## src/rtl/gerenciador_sequencia_param_pkg.sv

```systemverilog
// rtl/gerenciador_sequencia_param_pkg.sv - state codes and mode constants for the sequence engine
package gerenciador_sequencia_param_pkg;

    typedef enum logic [3:0] {
        OCIOSO         = 4'h0,
        GRAVA          = 4'h1,
        MOSTRA_ACESO   = 4'h2,
        MOSTRA_APAGADO = 4'h3,
        CONFERE        = 4'h4,
        FIM            = 4'hF
    } estado_t;

    localparam logic [1:0] MODO_NENHUM   = 2'b00;
    localparam logic [1:0] MODO_GRAVAR   = 2'b01;
    localparam logic [1:0] MODO_MOSTRAR  = 2'b10;
    localparam logic [1:0] MODO_CONFERIR = 2'b11;

endpackage

```

## src/rtl/gerenciador_sequencia_param_contador_tempo.sv

```systemverilog
// rtl/gerenciador_sequencia_param_contador_tempo.sv - shared tick counter with terminal-count flag
module contador_tempo #(
    parameter int MAX = 5000,
    localparam int W  = $clog2(MAX)
) (
    input  logic         clock,
    input  logic         reset,
    input  logic         clr,
    input  logic         en,
    input  logic [W-1:0] limite,
    output logic         fim
);

    logic [W-1:0] conta_q;

    assign fim = (conta_q == limite);

    always_ff @(posedge clock or negedge reset) begin
        if (!reset) begin
            conta_q <= '0;
        end else if (clr) begin
            conta_q <= '0;
        end else if (en && !fim) begin
            conta_q <= conta_q + 1'b1;
        end
    end

endmodule

```

## src/rtl/gerenciador_sequencia_param.sv

```systemverilog
// rtl/gerenciador_sequencia_param.sv - record/show/check engine for the sequence game
module gerenciador_sequencia_param
    import gerenciador_sequencia_param_pkg::*;
#(
    parameter int N_BOTOES      = 4,
    parameter int PROFUNDIDADE  = 16,
    parameter int TICKS_ACESO   = 500,
    parameter int TICKS_APAGADO = 500,
    parameter int TICKS_TIMEOUT = 5000,
    localparam int AW           = $clog2(PROFUNDIDADE)
) (
    input  logic                clock,
    input  logic                reset,
    input  logic [1:0]          modo,
    input  logic                iniciar,
    input  logic [AW:0]         tamanho,
    input  logic [N_BOTOES-1:0] botoes,
    output logic [N_BOTOES-1:0] leds,
    output logic                ocupado,
    output logic                pronto,
    output logic                acertou,
    output logic                errou,
    output logic                timeout,
    output logic [AW:0]         num_gravadas,
    output logic [3:0]          db_estado
);

    localparam int TMAX_MOSTRA = (TICKS_ACESO > TICKS_APAGADO) ? TICKS_ACESO : TICKS_APAGADO;
    localparam int TMAX        = (TMAX_MOSTRA > TICKS_TIMEOUT) ? TMAX_MOSTRA : TICKS_TIMEOUT;
    localparam int TW          = $clog2(TMAX);

    estado_t             estado_q;
    logic [N_BOTOES-1:0] mem [0:PROFUNDIDADE-1];
    logic [N_BOTOES-1:0] botoes_q, leds_q;
    logic [AW-1:0]       ptr_q;
    logic [AW:0]         num_q, idx_q, e_q, e_d, tam_ef, idx_inc;
    logic                acertou_q, errou_q, timeout_q;
    logic                jogada, valida, tempo_clr, tempo_fim;
    logic [TW-1:0]       tempo_limite;
    logic [N_BOTOES-1:0] esperado;

    // A play is the first cycle buttons go nonzero after reading all-released.
    always_comb begin
        jogada   = (botoes_q == '0) && (botoes != '0);
        valida   = $onehot(botoes);
        esperado = mem[idx_q[AW-1:0]];
        idx_inc  = idx_q + 1'b1;
        tam_ef   = (tamanho == '0) ? (AW+1)'(1) : tamanho;
        e_d      = (tam_ef < num_q) ? tam_ef : num_q;
        tempo_limite = TW'(TICKS_TIMEOUT - 1);
        tempo_clr    = 1'b1;
        case (estado_q)
            MOSTRA_ACESO: begin
                tempo_limite = TW'(TICKS_ACESO - 1);
                tempo_clr    = tempo_fim;
            end
            MOSTRA_APAGADO: begin
                tempo_limite = TW'(TICKS_APAGADO - 1);
                tempo_clr    = tempo_fim;
            end
            CONFERE: tempo_clr = tempo_fim | jogada;
            default: tempo_clr = 1'b1;
        endcase
    end

    contador_tempo #(.MAX(TMAX)) u_tempo (
        .clock  (clock),
        .reset  (reset),
        .clr    (tempo_clr),
        .en     (1'b1),
        .limite (tempo_limite),
        .fim    (tempo_fim)
    );

    always_ff @(posedge clock) begin
        if (estado_q == GRAVA && jogada && valida) begin
            mem[ptr_q] <= botoes;
        end
    end

    always_ff @(posedge clock or negedge reset) begin
        if (!reset) begin
            estado_q  <= OCIOSO;
            botoes_q  <= '0;
            leds_q    <= '0;
            ptr_q     <= '0;
            num_q     <= '0;
            idx_q     <= '0;
            e_q       <= '0;
            acertou_q <= 1'b0;
            errou_q   <= 1'b0;
            timeout_q <= 1'b0;
        end else begin
            botoes_q <= botoes;
            case (estado_q)
                OCIOSO, FIM: begin
                    leds_q <= '0;
                    if (iniciar) begin
                        acertou_q <= 1'b0;
                        errou_q   <= 1'b0;
                        timeout_q <= 1'b0;
                        idx_q     <= '0;
                        e_q       <= e_d;
                        case (modo)
                            MODO_GRAVAR: begin
                                estado_q <= GRAVA;
                                ptr_q    <= '0;
                                num_q    <= '0;
                            end
                            MODO_MOSTRAR: begin
                                if (e_d == '0) begin
                                    estado_q <= FIM;
                                end else begin
                                    estado_q <= MOSTRA_ACESO;
                                    leds_q   <= mem[0];
                                end
                            end
                            MODO_CONFERIR: begin
                                if (e_d == '0) begin
                                    estado_q  <= FIM;
                                    acertou_q <= 1'b1;
                                end else begin
                                    estado_q <= CONFERE;
                                end
                            end
                            default: estado_q <= OCIOSO;
                        endcase
                    end
                end
                GRAVA: begin
                    leds_q <= botoes;
                    if (jogada && valida) begin
                        ptr_q <= ptr_q + 1'b1;
                        num_q <= num_q + 1'b1;
                        if (num_q == (AW+1)'(PROFUNDIDADE - 1)) begin
                            estado_q <= FIM;
                            leds_q   <= '0;
                        end
                    end
                end
                MOSTRA_ACESO: begin
                    if (tempo_fim) begin
                        estado_q <= MOSTRA_APAGADO;
                        leds_q   <= '0;
                    end
                end
                MOSTRA_APAGADO: begin
                    if (tempo_fim) begin
                        idx_q <= idx_inc;
                        if (idx_inc == e_q) begin
                            estado_q <= FIM;
                        end else begin
                            estado_q <= MOSTRA_ACESO;
                            leds_q   <= mem[idx_inc[AW-1:0]];
                        end
                    end
                end
                CONFERE: begin
                    leds_q <= botoes;
                    // A play on the expiry cycle is judged; the timeout only fires without one.
                    if (jogada) begin
                        if (valida && botoes == esperado) begin
                            idx_q <= idx_inc;
                            if (idx_inc == e_q) begin
                                estado_q  <= FIM;
                                acertou_q <= 1'b1;
                                leds_q    <= '0;
                            end
                        end else begin
                            estado_q <= FIM;
                            errou_q  <= 1'b1;
                            leds_q   <= '0;
                        end
                    end else if (tempo_fim) begin
                        estado_q  <= FIM;
                        timeout_q <= 1'b1;
                        leds_q    <= '0;
                    end
                end
                default: estado_q <= OCIOSO;
            endcase
        end
    end

    assign leds         = leds_q;
    assign ocupado      = (estado_q != OCIOSO) && (estado_q != FIM);
    assign pronto       = (estado_q == FIM);
    assign acertou      = acertou_q;
    assign errou        = errou_q;
    assign timeout      = timeout_q;
    assign num_gravadas = num_q;
    assign db_estado    = estado_q;

endmodule

```

## config.mk

```make
export PLATFORM = asap7
export DESIGN_NAME = gerenciador_sequencia_param
export DESIGN_NICKNAME = d
export VERILOG_FILES = /design/src/rtl/gerenciador_sequencia_param_pkg.sv /design/src/rtl/gerenciador_sequencia_param_contador_tempo.sv /design/src/rtl/gerenciador_sequencia_param.sv
export SDC_FILE = /design/constraint.sdc
export NUM_CORES = 1
export LEC_CHECK = 0
export ABC_AREA = 1
export ABC_CLOCK_PERIOD_IN_PS = 400
export BUFFER_PORTS_ARGS = -buffer_cell BUFx4_ASAP7_75t_R
export CAP_MARGIN = 40
export CORE_MARGIN = 2
export CORE_UTILIZATION = 45
export CORNER = TC
export DETAILED_ROUTE_END_ITERATION = 16
export GPL_TIMING_DRIVEN = 0
export HOLD_SLACK_MARGIN = 6.0
export PLACE_DENSITY = 0.62
export REMOVE_ABC_BUFFERS = 1
export SYNTH_ARGS = -nofsm -noshare
export SYNTH_HDL_FRONTEND = slang
export SYNTH_SLANG_ARGS = --single-unit
```

## constraint.sdc

```tcl
# times in ps, capacitances in fF
create_clock -name clock -period 400 [get_ports clock]
set_clock_uncertainty 10 [all_clocks]
set_input_delay 80 -clock clock [delete_from_list [all_inputs] [get_ports clock]]
set_output_delay 80 -clock clock [all_outputs]
set_load 10 [all_outputs]
```

## asap7_excerpts/config.mk

```make
# From asap7/config.mk (excerpt)
# The design's config.mk overrides what is set with ?=.
export DONT_USE_CELLS          = *x1p*_ASAP7* *xp*_ASAP7*
export DONT_USE_CELLS          += SDF* ICG*
export IO_PLACER_H             ?= M4
export IO_PLACER_V             ?= M5
export PLACE_DENSITY ?= 0.60
export MIN_ROUTING_LAYER       ?= M2
export MIN_CLK_ROUTING_LAYER   ?= M4
export MAX_ROUTING_LAYER       ?= M7
```

## asap7_excerpts/tech.lef

```lef
# From asap7/lef/asap7_tech_1x_201209.lef (excerpt)
LAYER M1
  TYPE ROUTING ;
  DIRECTION VERTICAL ;
  PITCH 0.036 ;
  WIDTH 0.018 ;
END M1
LAYER M2
  TYPE ROUTING ;
  DIRECTION HORIZONTAL ;
  WIDTH 0.018 ;
  PITCH 0.045 0.036 ;
END M2
LAYER M3
  TYPE ROUTING ;
  DIRECTION VERTICAL ;
  PITCH 0.036 ;
  WIDTH 0.018 ;
END M3
LAYER M4
  TYPE ROUTING ;
  DIRECTION HORIZONTAL ;
  PITCH 0.048 ;
  WIDTH 0.024 ;
END M4
LAYER M5
  TYPE ROUTING ;
  DIRECTION VERTICAL ;
  PITCH 0.048 ;
  WIDTH 0.024 ;
END M5
LAYER M6
  TYPE ROUTING ;
  DIRECTION HORIZONTAL ;
  PITCH 0.064 ;
  WIDTH 0.032 ;
END M6
LAYER M7
  TYPE ROUTING ;
  DIRECTION VERTICAL ;
  PITCH 0.064 ;
  WIDTH 0.032 ;
  TYPE ROUTING ;
  DIRECTION VERTICAL ;
END M7
# From asap7/lef/asap7sc7p5t_28_R_1x_220121a.lef (excerpt)
SITE asap7sc7p5t
  CLASS CORE ;
  SIZE 0.054 BY 0.270 ;
END asap7sc7p5t
```

## asap7_excerpts/setRC.tcl

```tcl
# From asap7/setRC.tcl (excerpt)
# Resistance in kohm and capacitance in fF, per um of wire. Final timing uses extracted values instead.
set_layer_rc -layer M2 -resistance 4.62311E-02 -capacitance 1.84542E-01
set_layer_rc -layer M3 -resistance 3.63251E-02 -capacitance 1.53955E-01
set_layer_rc -layer M4 -resistance 2.03083E-02 -capacitance 1.89434E-01
set_layer_rc -layer M5 -resistance 1.93005E-02 -capacitance 1.71593E-01
set_layer_rc -layer M6 -resistance 1.18619E-02 -capacitance 1.76146E-01
set_layer_rc -layer M7 -resistance 1.25311E-02 -capacitance 1.47030E-01
set_wire_rc -signal -resistance 3.23151E-02 -capacitance 1.73323E-01
set_wire_rc -clock -resistance 5.13971E-02 -capacitance 1.44549E-01
```

## asap7_excerpts/cells.lib

```liberty
/* An excerpt, not the whole library; the values are those that the flow read. It holds, for a
   selection of cell families, the type with the most total area after synthesis. Some cells of the
   worst setup path after synthesis are included. Delay tables are given for some arcs of that path,
   cut to the rows and columns near its slews and loads. Further tables are examples, with their
   first few index points only. Units and nominal conditions, the same in each file, are given once.
   Other cells, attributes and tables are omitted. */
/* asap7/lib/NLDM/asap7sc7p5t_INVBUF_RVT_TT_nldm_220122.lib.gz */
library (asap7sc7p5t_INVBUF_RVT_TT_nldm_211120) {
  delay_model : table_lookup;
  capacitive_load_unit (1,ff);
  leakage_power_unit : "1pW";
  time_unit : "1ps";
  voltage_unit : "1V";
  input_threshold_pct_fall : 50;
  input_threshold_pct_rise : 50;
  nom_temperature : 25;
  nom_voltage : 0.7;
  output_threshold_pct_fall : 50;
  output_threshold_pct_rise : 50;
  slew_lower_threshold_pct_fall : 10;
  slew_lower_threshold_pct_rise : 10;
  slew_upper_threshold_pct_fall : 90;
  slew_upper_threshold_pct_rise : 90;
  operating_conditions (PVT_0P7V_25C) {
    process : 1;
    temperature : 25;
    voltage : 0.7;
  }
  lu_table_template (delay_template_7x7_x1) {
    variable_1 : input_net_transition;
    variable_2 : total_output_net_capacitance;
  }
  cell (INVx1_ASAP7_75t_R) {
    area : 0.04374;
    pin (Y) {
      direction : output;
      function : "!A";
      timing () {
        related_pin : "A";
        timing_sense : negative_unate;
        timing_type : combinational;
        cell_fall (delay_template_7x7_x1) {
          index_1 ("20, 40, 80, 160");
          index_2 ("0.72, 1.44, 2.88, 5.76, 11.52, 23.04");
          values ( \
            "10.1061, 13.3743, 18.4017, 27.697, 46.399, 83.5346", \
            "13.269, 17.8226, 24.5832, 35.049, 53.655, 90.7296", \
            "17.3575, 23.7179, 33.1966, 47.1425, 68.0362, 105.158", \
            "22.5185, 31.2389, 44.3655, 63.7283, 92.1292, 134.491" \
          );
        }
      }
    }
    pin (A) {
      direction : input;
      capacitance : 0.619928;
    }
  }
}
/* asap7/lib/NLDM/asap7sc7p5t_OA_RVT_TT_nldm_211120.lib.gz */
library (asap7sc7p5t_OA_RVT_TT_nldm_211120) {
  cell (OAI21x1_ASAP7_75t_R) {
    area : 0.11664;
    leakage_power () {
      value : 140.085;
    }
    pin (Y) {
      direction : output;
      function : "(!A1 * !A2) + (!B)";
    }
    pin (A1) {
      direction : input;
      capacitance : 1.1124;
    }
    pin (A2) {
      direction : input;
      capacitance : 0.952497;
    }
    pin (B) {
      direction : input;
      capacitance : 1.25069;
    }
  }
}
/* asap7/lib/NLDM/asap7sc7p5t_SEQ_RVT_TT_nldm_220123.lib */
library (asap7sc7p5t_SEQ_RVT_TT_nldm_220123) {
  lu_table_template (delay_template_7x7) {
    variable_1 : input_net_transition;
    variable_2 : total_output_net_capacitance;
  }
  power_lut_template (passive_power_template_7x1) {
    variable_1 : input_transition_time;
  }
  cell (DFFASRHQNx1_ASAP7_75t_R) {
    area : 0.37908;
    pin (QN) {
      direction : output;
      function : "IQN";
      timing () {
        related_pin : "CLK";
        timing_sense : non_unate;
        timing_type : rising_edge;
        cell_fall (delay_template_7x7) {
          index_1 ("5, 10");
          index_2 ("1.44, 2.88");
          values ( \
            "58.133, 67.2161", \
            "59.8579, 68.9454" \
          );
        }
      }
    }
    pin (CLK) {
      direction : input;
      capacitance : 0.462899;
    }
    pin (D) {
      direction : input;
      capacitance : 0.561679;
    }
    pin (RESETN) {
      direction : input;
      capacitance : 0.73979;
    }
    pin (SETN) {
      direction : input;
      capacitance : 1.07945;
    }
    ff (IQN,IQNN) {
      clear : "!SETN";
      clocked_on : "CLK";
      next_state : "!D";
      preset : "!RESETN";
    }
  }
  cell (DFFHQNx1_ASAP7_75t_R) {
    area : 0.2916;
    leakage_power () {
      value : 229.737;
    }
    pin (QN) {
      direction : output;
      function : "IQN";
    }
    pin (CLK) {
      direction : input;
      capacitance : 0.474736;
      internal_power () {
        when : "(!D * !QN)";
        fall_power (passive_power_template_7x1) {
          index_1 ("5, 10, 20");
          values ( \
            "0.573837, 0.570405, 0.564506" \
          );
        }
      }
    }
    pin (D) {
      direction : input;
      capacitance : 0.558822;
    }
    ff (IQN,IQNN) {
      clocked_on : "CLK";
      next_state : "!D";
    }
  }
}
/* asap7/lib/NLDM/asap7sc7p5t_SIMPLE_RVT_TT_nldm_211120.lib.gz */
library (asap7sc7p5t_SIMPLE_RVT_TT_nldm_211120) {
  lu_table_template (delay_template_7x7_x1) {
    variable_1 : input_net_transition;
    variable_2 : total_output_net_capacitance;
  }
  cell (AND2x2_ASAP7_75t_R) {
    area : 0.08748;
    pin (Y) {
      direction : output;
      function : "(A * B)";
      timing () {
        related_pin : "A";
        timing_sense : positive_unate;
        timing_type : combinational;
        cell_rise (delay_template_7x7_x1) {
          index_1 ("40, 80");
          index_2 ("2.88, 5.76");
          values ( \
            "30.6699, 37.0588", \
            "36.3332, 42.7729" \
          );
        }
      }
    }
    pin (A) {
      direction : input;
      capacitance : 0.483326;
    }
    pin (B) {
      direction : input;
      capacitance : 0.526322;
    }
  }
  cell (NAND2x1_ASAP7_75t_R) {
    area : 0.08748;
    pin (Y) {
      direction : output;
      function : "(!A) + (!B)";
      timing () {
        related_pin : "B";
        timing_sense : negative_unate;
        timing_type : combinational;
        cell_rise (delay_template_7x7_x1) {
          index_1 ("20, 40");
          index_2 ("1.44, 2.88");
          values ( \
            "16.7799, 22.6515", \
            "22.5123, 29.8862" \
          );
        }
      }
    }
    pin (A) {
      direction : input;
      capacitance : 0.990183;
    }
    pin (B) {
      direction : input;
      capacitance : 0.990331;
    }
  }
  cell (NOR2x1_ASAP7_75t_R) {
    area : 0.08748;
    leakage_power () {
      value : 82.0628;
    }
    pin (Y) {
      direction : output;
      function : "(!A * !B)";
      timing () {
        related_pin : "B";
        timing_sense : negative_unate;
        timing_type : combinational;
        cell_fall (delay_template_7x7_x1) {
          index_1 ("20, 40, 80");
          index_2 ("0.72, 1.44");
          values ( \
            "11.6821, 14.8341", \
            "15.2783, 19.5744", \
            "20.1884, 25.9605" \
          );
        }
      }
    }
    pin (A) {
      direction : input;
      capacitance : 1.00136;
    }
    pin (B) {
      direction : input;
      capacitance : 1.01718;
    }
  }
}
```

* After elaboration in Yosys (flattened, before gate mapping)
Memory sizes are Yosys's and may differ from the RTL's. Index checks and enable logic that the tools add are counted.
Word-level totals: bits in registers 47, latch bits 0, bits in writable memories 64, ROM bits 0, input bits 14, output and inout bits 18, word-level logic and storage cells 139, memories 1
Operators by class: $add $sub $neg 7, $mul 0, divide/modulo/power cells 0, order comparisons 1, equal/unequal tests 30, shift-type cells 0, muxes and demuxes 62, bitwise gates (word level) 1, reductions and logical operators 26
Memories:
- mem | words 16, width 4, rd ports 3, clocked after Yosys merged registers in 0, wr ports 1, line gerenciador_sequencia_param.sv:33 | logic [N_BOTOES-1:0] mem [0:PROFUNDIDADE-1];
Operators with widths (count):
- $mux W4 | 27
- $mux W5 | 9
- $pmux W4 S5 | 2
- $mux W13 | 3
- $ne A2 B2 Y1 const B | 11
- $reduce_and A4 Y1 | 4
- $pmux W5 S3 | 1
- $add A13 B1 Y13 const B | 1
- $eq A13 B13 Y1 | 1
- $mux W1 | 13
- $pmux W4 S3 | 1
- $add A5 B1 Y5 const B | 2
- $logic_not A5 Y1 | 2
- $pmux W5 S2 | 1
- $reduce_and A5 Y1 | 2
- $eq A4 B2 Y1 const B | 2
- $logic_not A4 Y1 | 2
- $ne A4 B4 Y1 const B | 2
- $pmux W1 S2 | 4
- $pmux W4 S2 | 1
- $reduce_bool A4 Y1 | 2
- $reduce_and A7 Y1 | 1
- $logic_and A1 B1 Y1 | 6
- $ne A2 B1 Y1 const B | 3
- 20 further kinds | 24

* Longest topological paths before layout
depth in word-level cells 9, mapped depth 16, gate-level depth less buffers 14

* Cells and area by module
Synthesis repeated with hierarchy kept, for this count alone.
Unflattened totals: cell total of the unflattened synthesis 1047, area, all modules 129.864 µm²
By module, submodules not included:
- gerenciador_sequencia_param | instances 1, cells an instance 876, area each 106.026 µm², sequential area each 31.551 µm²
- contador_tempo | instances 1, cells an instance 171, area each 23.838 µm², sequential area each 4.928 µm²

* Worst setup path before layout
No wires, ideal clock.
path type register to register, start point reg estado_q[3], in the netlist db_estado[3], end point reg leds_q[0], in the netlist leds[0], library setup time 26.6 ps, arrival 445.1 ps, data required time 363.4 ps, setup slack -81.6 ps, stages on the path, launching flop included 11, path buffers 0, period minus slack after synthesis 481.6 ps, cell sequence DFFASRHQNx1 -> INVx1 -> AND4x1 -> INVx1 -> NAND2x1 -> INVx1 -> AND2x2 -> AOI21x1 -> AND2x2 -> NOR2x1 -> AOI21x1
Between the ends: elaborated cells between the ends (all ways) 18, classes of those cells eq/ne (9); mux (4); reduce/logical (5)
RTL lines:
- start: declaration | line gerenciador_sequencia_param.sv:32 | estado_t estado_q;
- start signal: assignment | line gerenciador_sequencia_param.sv:83 | estado_q <= OCIOSO;
- start signal: assignment | line gerenciador_sequencia_param.sv:106 | estado_q <= GRAVA;
- start signal: assignment | line gerenciador_sequencia_param.sv:112 | estado_q <= FIM;
- $eq A4 B4 Y1 (*)
- net pronto | line gerenciador_sequencia_param.sv:20 | output logic pronto,
- $reduce_or A2 Y1 (*) | line gerenciador_sequencia_param.sv:95 | case (estado_q)
- $reduce_bool A5 Y1 (no source line)
- $reduce_and A4 Y1 (no source line)
- end signal: assignment | line gerenciador_sequencia_param.sv:115 | leds_q <= mem[0];
- end signal: assignment | line gerenciador_sequencia_param.sv:131 | leds_q <= botoes;
- end signal: assignment | line gerenciador_sequencia_param.sv:154 | leds_q <= mem[idx_inc[AW-1:0]];
- end: declaration | line gerenciador_sequencia_param.sv:34 | logic [N_BOTOES-1:0] botoes_q, leds_q;
Mark *: on every way through the listed nets, which the timed path passes. The rest lies on a longest branch. A chain may end at the register's enable or synchronous reset.

* Final worst setup path
start point reg idx_q[1], end point reg estado_q[3], in the netlist db_estado[3]
Between the ends: cells in the longest elaborated chain, start to end 6, elaborated cells between the ends (all ways) 12, classes of those cells add/sub (1); eq/ne (3); mux (5); reduce/logical (2); memory (1)
Ends and longest elaborated chain:
- start: declaration | line gerenciador_sequencia_param.sv:36 | logic [AW:0] num_q, idx_q, e_q, e_d, tam_ef, idx_inc;
- start signal: assignment | line gerenciador_sequencia_param.sv:149 | idx_q <= idx_inc;
- start signal: assignment | line gerenciador_sequencia_param.sv:163 | idx_q <= idx_inc;
- $mem_v2 Z16 W4
- $eq A4 B4 Y1 | line gerenciador_sequencia_param.sv:162 | if (valida && botoes == esperado) begin
- $logic_and A1 B1 Y1 | line gerenciador_sequencia_param.sv:162
- $mux W4 | line gerenciador_sequencia_param.sv:162
- $mux W4 | line gerenciador_sequencia_param.sv:161 | if (jogada) begin
- $pmux W4 S5 | line gerenciador_sequencia_param.sv:95
- end signal: assignment | line gerenciador_sequencia_param.sv:106
- end signal: assignment | line gerenciador_sequencia_param.sv:165 | estado_q <= FIM;
- end signal: assignment | line gerenciador_sequencia_param.sv:170 | estado_q <= FIM;
Several ways; a longest one is shown, not always the timed one. The select of a mux whose other input is x is not followed.

* The excerpt's cells in the synthesized netlist
Instances and area:
- DFFHQNx1 | count 64, area of all instances 18.662 µm²
- DFFASRHQNx1 | count 47, area of all instances 17.817 µm²
- NOR2x1 | count 149, area of all instances 13.035 µm²
- OAI21x1 | count 90, area of all instances 10.498 µm²
- NAND2x1 | count 106, area of all instances 9.273 µm²
- INVx1 | count 109, area of all instances 4.768 µm²
- AND2x2 | count 28, area of all instances 2.449 µm²
- types not in the excerpt (35) | count 397, area of all instances 41.451 µm²
- all cells | count 990, area of all instances 117.952 µm²

* Worst setup path after synthesis, arc by arc
No wires, ideal clock.
Launch: path type register to register, clock arrival at the launching flip-flop 0.0 ps
Arcs:
- DFFASRHQNx1 | timing arc CLK to QN, transitions rise to fall, input slew 0.0 ps, fanout 4, load capacitance 2.17 fF, cell delay 61.0 ps, arrival at the output 61.0 ps
- INVx1 | timing arc A to Y, transitions fall to rise, input slew 33.0 ps, fanout 3, load capacitance 11.84 fF, cell delay 61.2 ps, arrival at the output 122.2 ps
- AND4x1 | timing arc A to Y, transitions rise to rise, input slew 106.0 ps, fanout 2, load capacitance 10.62 fF, cell delay 89.7 ps, arrival at the output 212.0 ps
- INVx1 | timing arc A to Y, transitions rise to fall, input slew 99.4 ps, fanout 1, load capacitance 0.99 fF, cell delay 21.2 ps, arrival at the output 233.2 ps
- NAND2x1 | timing arc B to Y, transitions fall to rise, input slew 25.5 ps, fanout 4, load capacitance 2.69 fF, cell delay 23.8 ps, arrival at the output 257.0 ps
- INVx1 | timing arc A to Y, transitions rise to fall, input slew 30.5 ps, fanout 4, load capacitance 11.64 fF, cell delay 50.6 ps, arrival at the output 307.6 ps
- AND2x2 | timing arc A to Y, transitions fall to fall, input slew 80.3 ps, fanout 1, load capacitance 1.13 fF, cell delay 41.3 ps, arrival at the output 348.9 ps
- AOI21x1 | timing arc B to Y, transitions fall to rise, input slew 11.7 ps, fanout 5, load capacitance 5.32 fF, cell delay 30.4 ps, arrival at the output 379.4 ps
- AND2x2 | timing arc A to Y, transitions rise to rise, input slew 53.4 ps, fanout 4, load capacitance 4.07 fF, cell delay 35.2 ps, arrival at the output 414.6 ps
- NOR2x1 | timing arc B to Y, transitions rise to fall, input slew 23.7 ps, fanout 1, load capacitance 1.13 fF, cell delay 14.3 ps, arrival at the output 428.8 ps
- AOI21x1 | timing arc B to Y, transitions fall to rise, input slew 30.5 ps, fanout 1, load capacitance 0.56 fF, cell delay 16.2 ps, arrival at the output 445.1 ps
End of the path: arrival 445.1 ps, data required time 363.4 ps, setup slack -81.6 ps

==> impl_metrics.yaml <==
outcome:
  status: "finished with violations"
  violated_checks: "setup timing"
sta:
  postLayoutSetupSlackWorst_ps: -17.9
  worst-slew-pin-transition_ps: 121
  rsz0062_at_grt: "true"
  slew-limit-headroom: 0.622
  timing.fmax_mhz: 2390
  finalCriticalPeriod_ps: 418
  min_period_over_period: 1.04
  totalNegativeSetupSlack_ps: -140
  final_hold_viol_count: 0
  setup_viol: 13
  final-max-slew-violation-count: 0
synth:
  post_synth.cell_area_avg_um2: 0.119
  synth.area.top_cells: "DFFHQNx1_ASAP7_75t_R (16%), DFFASRHQNx1_ASAP7_75t_R (15%), NOR2x1_ASAP7_75t_R (11%), OAI21x1_ASAP7_75t_R (8.9%), NAND2x1_ASAP7_75t_R (7.9%)"
  post-synth-top-area-fraction: 0.158
  synth_commonest_cells: "NOR2x1_ASAP7_75t_R (149), INVx1_ASAP7_75t_R (109), NAND2x1_ASAP7_75t_R (106), AO21x1_ASAP7_75t_R (90), OAI21x1_ASAP7_75t_R (90)"
  async_reset_ff_frac: 0.423
  cells_after_synthesis: 990
  ys_dominant_reg_cell: "DFFHQNx1_ASAP7_75t_R"
  synth.distinct_cells: 42
  synth_largest_area_cell: "DFFHQNx1_ASAP7_75t_R"
  synthesis.yosys.warnings: 1
  postSynthRegisterBits: 111
  synthesis.area_um2: 118
  synth_sequential_area_ratio: 0.309
  yosysMostFrequentCell: "NOR2x1_ASAP7_75t_R"
routing:
  detailedRoute.firstPassIterationCount: 4
  route.detailed.wl_per_inst_um: 2.25
  viasPerCell: 7.16
  drtAntennaViolNets: 0
  m4_wirelength_um: 227
  totalWireLength_mm: 2.75
  num_vias: 8725
  detailedRoute.firstIterationViolations: 180
  drt-m2-wl_mm: 1.12
  detailed_route_drc_error_count: 0
  m3WireLength_mm: 1.36
layout:
  finish.net_count: 1109
  multi_input_area_um2: 71.3
  antenna_cells: 0
  layout-drive-gt1-share: 0.234
  area.sequential_um2: 36.5
  area_growth_pct: 14.6
  fillerInstances: 1430
  filler_free_cell_count_of_the_finished_design: 1218
die:
  initial_core_utilization: 0.460
  core_area_um2: 256
  num_io_pins: 32
  floorplan.rows: 59
  die_width_um: 20.2
  die_area_um2: 408
  die_height_um: 20.2
job:
  maxCapViolCount: 0
clock_tree:
  max-clock-path-buffers: 2
  cts_root_buffer: "BUFx4_ASAP7_75t_R"
  holdBufCountCts: 0
  clk_pin_slew_ps: 32
  insertion_delay_ps: 69
  cts_tree: "done"
  numCtsBuffers: 9
  clkSinkCount: 111
  cts_htree_levels: 3
setup_path:
  critPathArrivalTime_ps: 460
  critical_path_peak_fanout: 8
  worstSetupPathType: "flop to flop"
  r2r_setup_slack_ps: -18
  critical_path.startpoint_type: "flop"
  worstSetupEndpointType: "flop"
  rr_worst_depth: 18
  worst_ep_required_time_ps: 442
  regToRegEndpoint: "db_estado[3]"
  timing.rr.start: "idx_q[1]"
power:
  p_total_mw: 1.73
  ir_worst_vdd_mv: 6.89
  powerDensity_nw_per_um2: 12800
  leakagePower_nw: 133
grt:
  grt_first_pass_wirelength_mm: 4.09
  global_route_total_usage_across_every_layer: 0.0786
  first_global_vias: 7428
  overflow: 0
  grt_max_degree: 48
min_path:
  hp-class: "input pin to asynchronous set/reset pin"
place:
  dpl_worst_slack_ps: -174
  finalWeightedCongestion: 0.565
  count_of_placed_standard_cells_including_taps: 1128
  dp_hpwl_mm: 1.88
  place.port_buffers: 31
## critical path, stage by stage (launching register included)
cell,delay (ps)
DFFASRHQNx1_ASAP7_75t_R,70
BUFx6f_ASAP7_75t_R,30
BUFx12f_ASAP7_75t_R,21
NOR2x2_ASAP7_75t_R,18
INVx4_ASAP7_75t_R,11
OR3x2_ASAP7_75t_R,40
NAND2x2_ASAP7_75t_R,19
BUFx6f_ASAP7_75t_R,20
INVx4_ASAP7_75t_R,7
NAND2x2_ASAP7_75t_R,9
AOI21x1_ASAP7_75t_R,14
NAND2x2_ASAP7_75t_R,20
NAND2x2_ASAP7_75t_R,13
NOR2x2_ASAP7_75t_R,15
INVx2_ASAP7_75t_R,8
OAI21x1_ASAP7_75t_R,14
BUFx6f_ASAP7_75t_R,24
OAI21x1_ASAP7_75t_R,15
NAND2x2_ASAP7_75t_R,14
## logic make-up (layout without fill, tap and decap cells)
logic type               after synthesis  in the layout  share of synthesized area
flip-flops                           111            111                      0.309
adder cells (fa/ha/maj)                2              2                    0.00222
AO/OA/AOI/OAI                        301            301                      0.279
XOR/XNOR                              11             11                     0.0150
other                                  1             47                   0.000371
buffers and inverters                184            248                     0.0926
AND/OR/NAND/NOR                      380            380                      0.302
## per-stage QoR
stage	instance area (um2)	util	hold slack, ps
finish	135	0.528	15.5
floorplan	114	-	48.8
global route	135	0.528	12.3
global placement	121	0.471	57.9
CTS	130	0.506	15.5
detailed placement	123	0.481	58.7
## power by group
part           total, mW  switching [mW]  internal, mW
Clock              0.177           0.109        0.0687
Combinational       1.17           0.678         0.495
Sequential         0.378          0.0312         0.347
Total               1.73           0.818         0.911
## layer usage
metal,share of wire,track usage
M2,0.41,0.191
M7,0,0
M3,0.49,0.162
M4,0.083,0.0111
M6,0,0
M5,0.016,0.0152
## flip-flops by register name, summed over array words and instances, names as in the netlist, 5 cells and up
signal,count
idx_q,5
u_tempo.conta_q,13
num_gravadas,5
mem,64
e_q,5
## area by class of cell
cell class / instances / share of cell area
multi-input combinational: 694 / 0.527
sequential: 111 / 0.270
timing repair buffer: 115 / 0.106
inverter: 115 / 0.0428
tap: 118 / 0.0254
tie: 47 / 0.0152
clock buffer: 13 / 0.0109
clock inverter: 3 / 0.00151
timing repair inverter: 2 / 0.00151
## worst max-delay path by stage
stage / startpoint / endpoint / slack [ps]
after detailed placement: idx_q[0] / db_estado[2] / -174
after floorplan: idx_q[0] / idx_q[0] / -392
after CTS: idx_q[0] / db_estado[1] / -20
final: idx_q[1] / db_estado[3] / -18
after global placement: idx_q[0] / idx_q[4] / -551
after global routing: idx_q[0] / db_estado[3] / -29
## timing repair
| action | CTS | global route |
|---|---|---|
| resized for setup | 44 | 36 |
| cloned | 3 | 2 |
| pin swaps | 19 | 38 |
| setup buffers | 29 | 41 |
| endpoints found under the setup margin | 19 | 61 |
## cell usage in the layout (no fill, tap or decap), types with 6 or more instances in the layout
master	instances
OA21x2_ASAP7_75t_R	15
OA211x2_ASAP7_75t_R	13
BUFx3_ASAP7_75t_R	49
AOI21x1_ASAP7_75t_R	71
NAND3x1_ASAP7_75t_R	18
INVx1_ASAP7_75t_R	105
INVx2_ASAP7_75t_R	6
XOR2x2_ASAP7_75t_R	7
NOR2x2_ASAP7_75t_R	6
DFFASRHQNx1_ASAP7_75t_R	47
OAI21x1_ASAP7_75t_R	90
BUFx4_ASAP7_75t_R	40
BUFx6f_ASAP7_75t_R	17
NAND2x2_ASAP7_75t_R	14
OR2x2_ASAP7_75t_R	7
AND2x2_ASAP7_75t_R	28
NAND2x1_ASAP7_75t_R	101
BUFx12f_ASAP7_75t_R	9
NOR2x1_ASAP7_75t_R	146
AND3x1_ASAP7_75t_R	33
DFFHQNx1_ASAP7_75t_R	64
AO21x1_ASAP7_75t_R	90
TIEHIx1_ASAP7_75t_R	47
AND3x2_ASAP7_75t_R	12
Note: power is estimated with default switching activity, not from simulation.
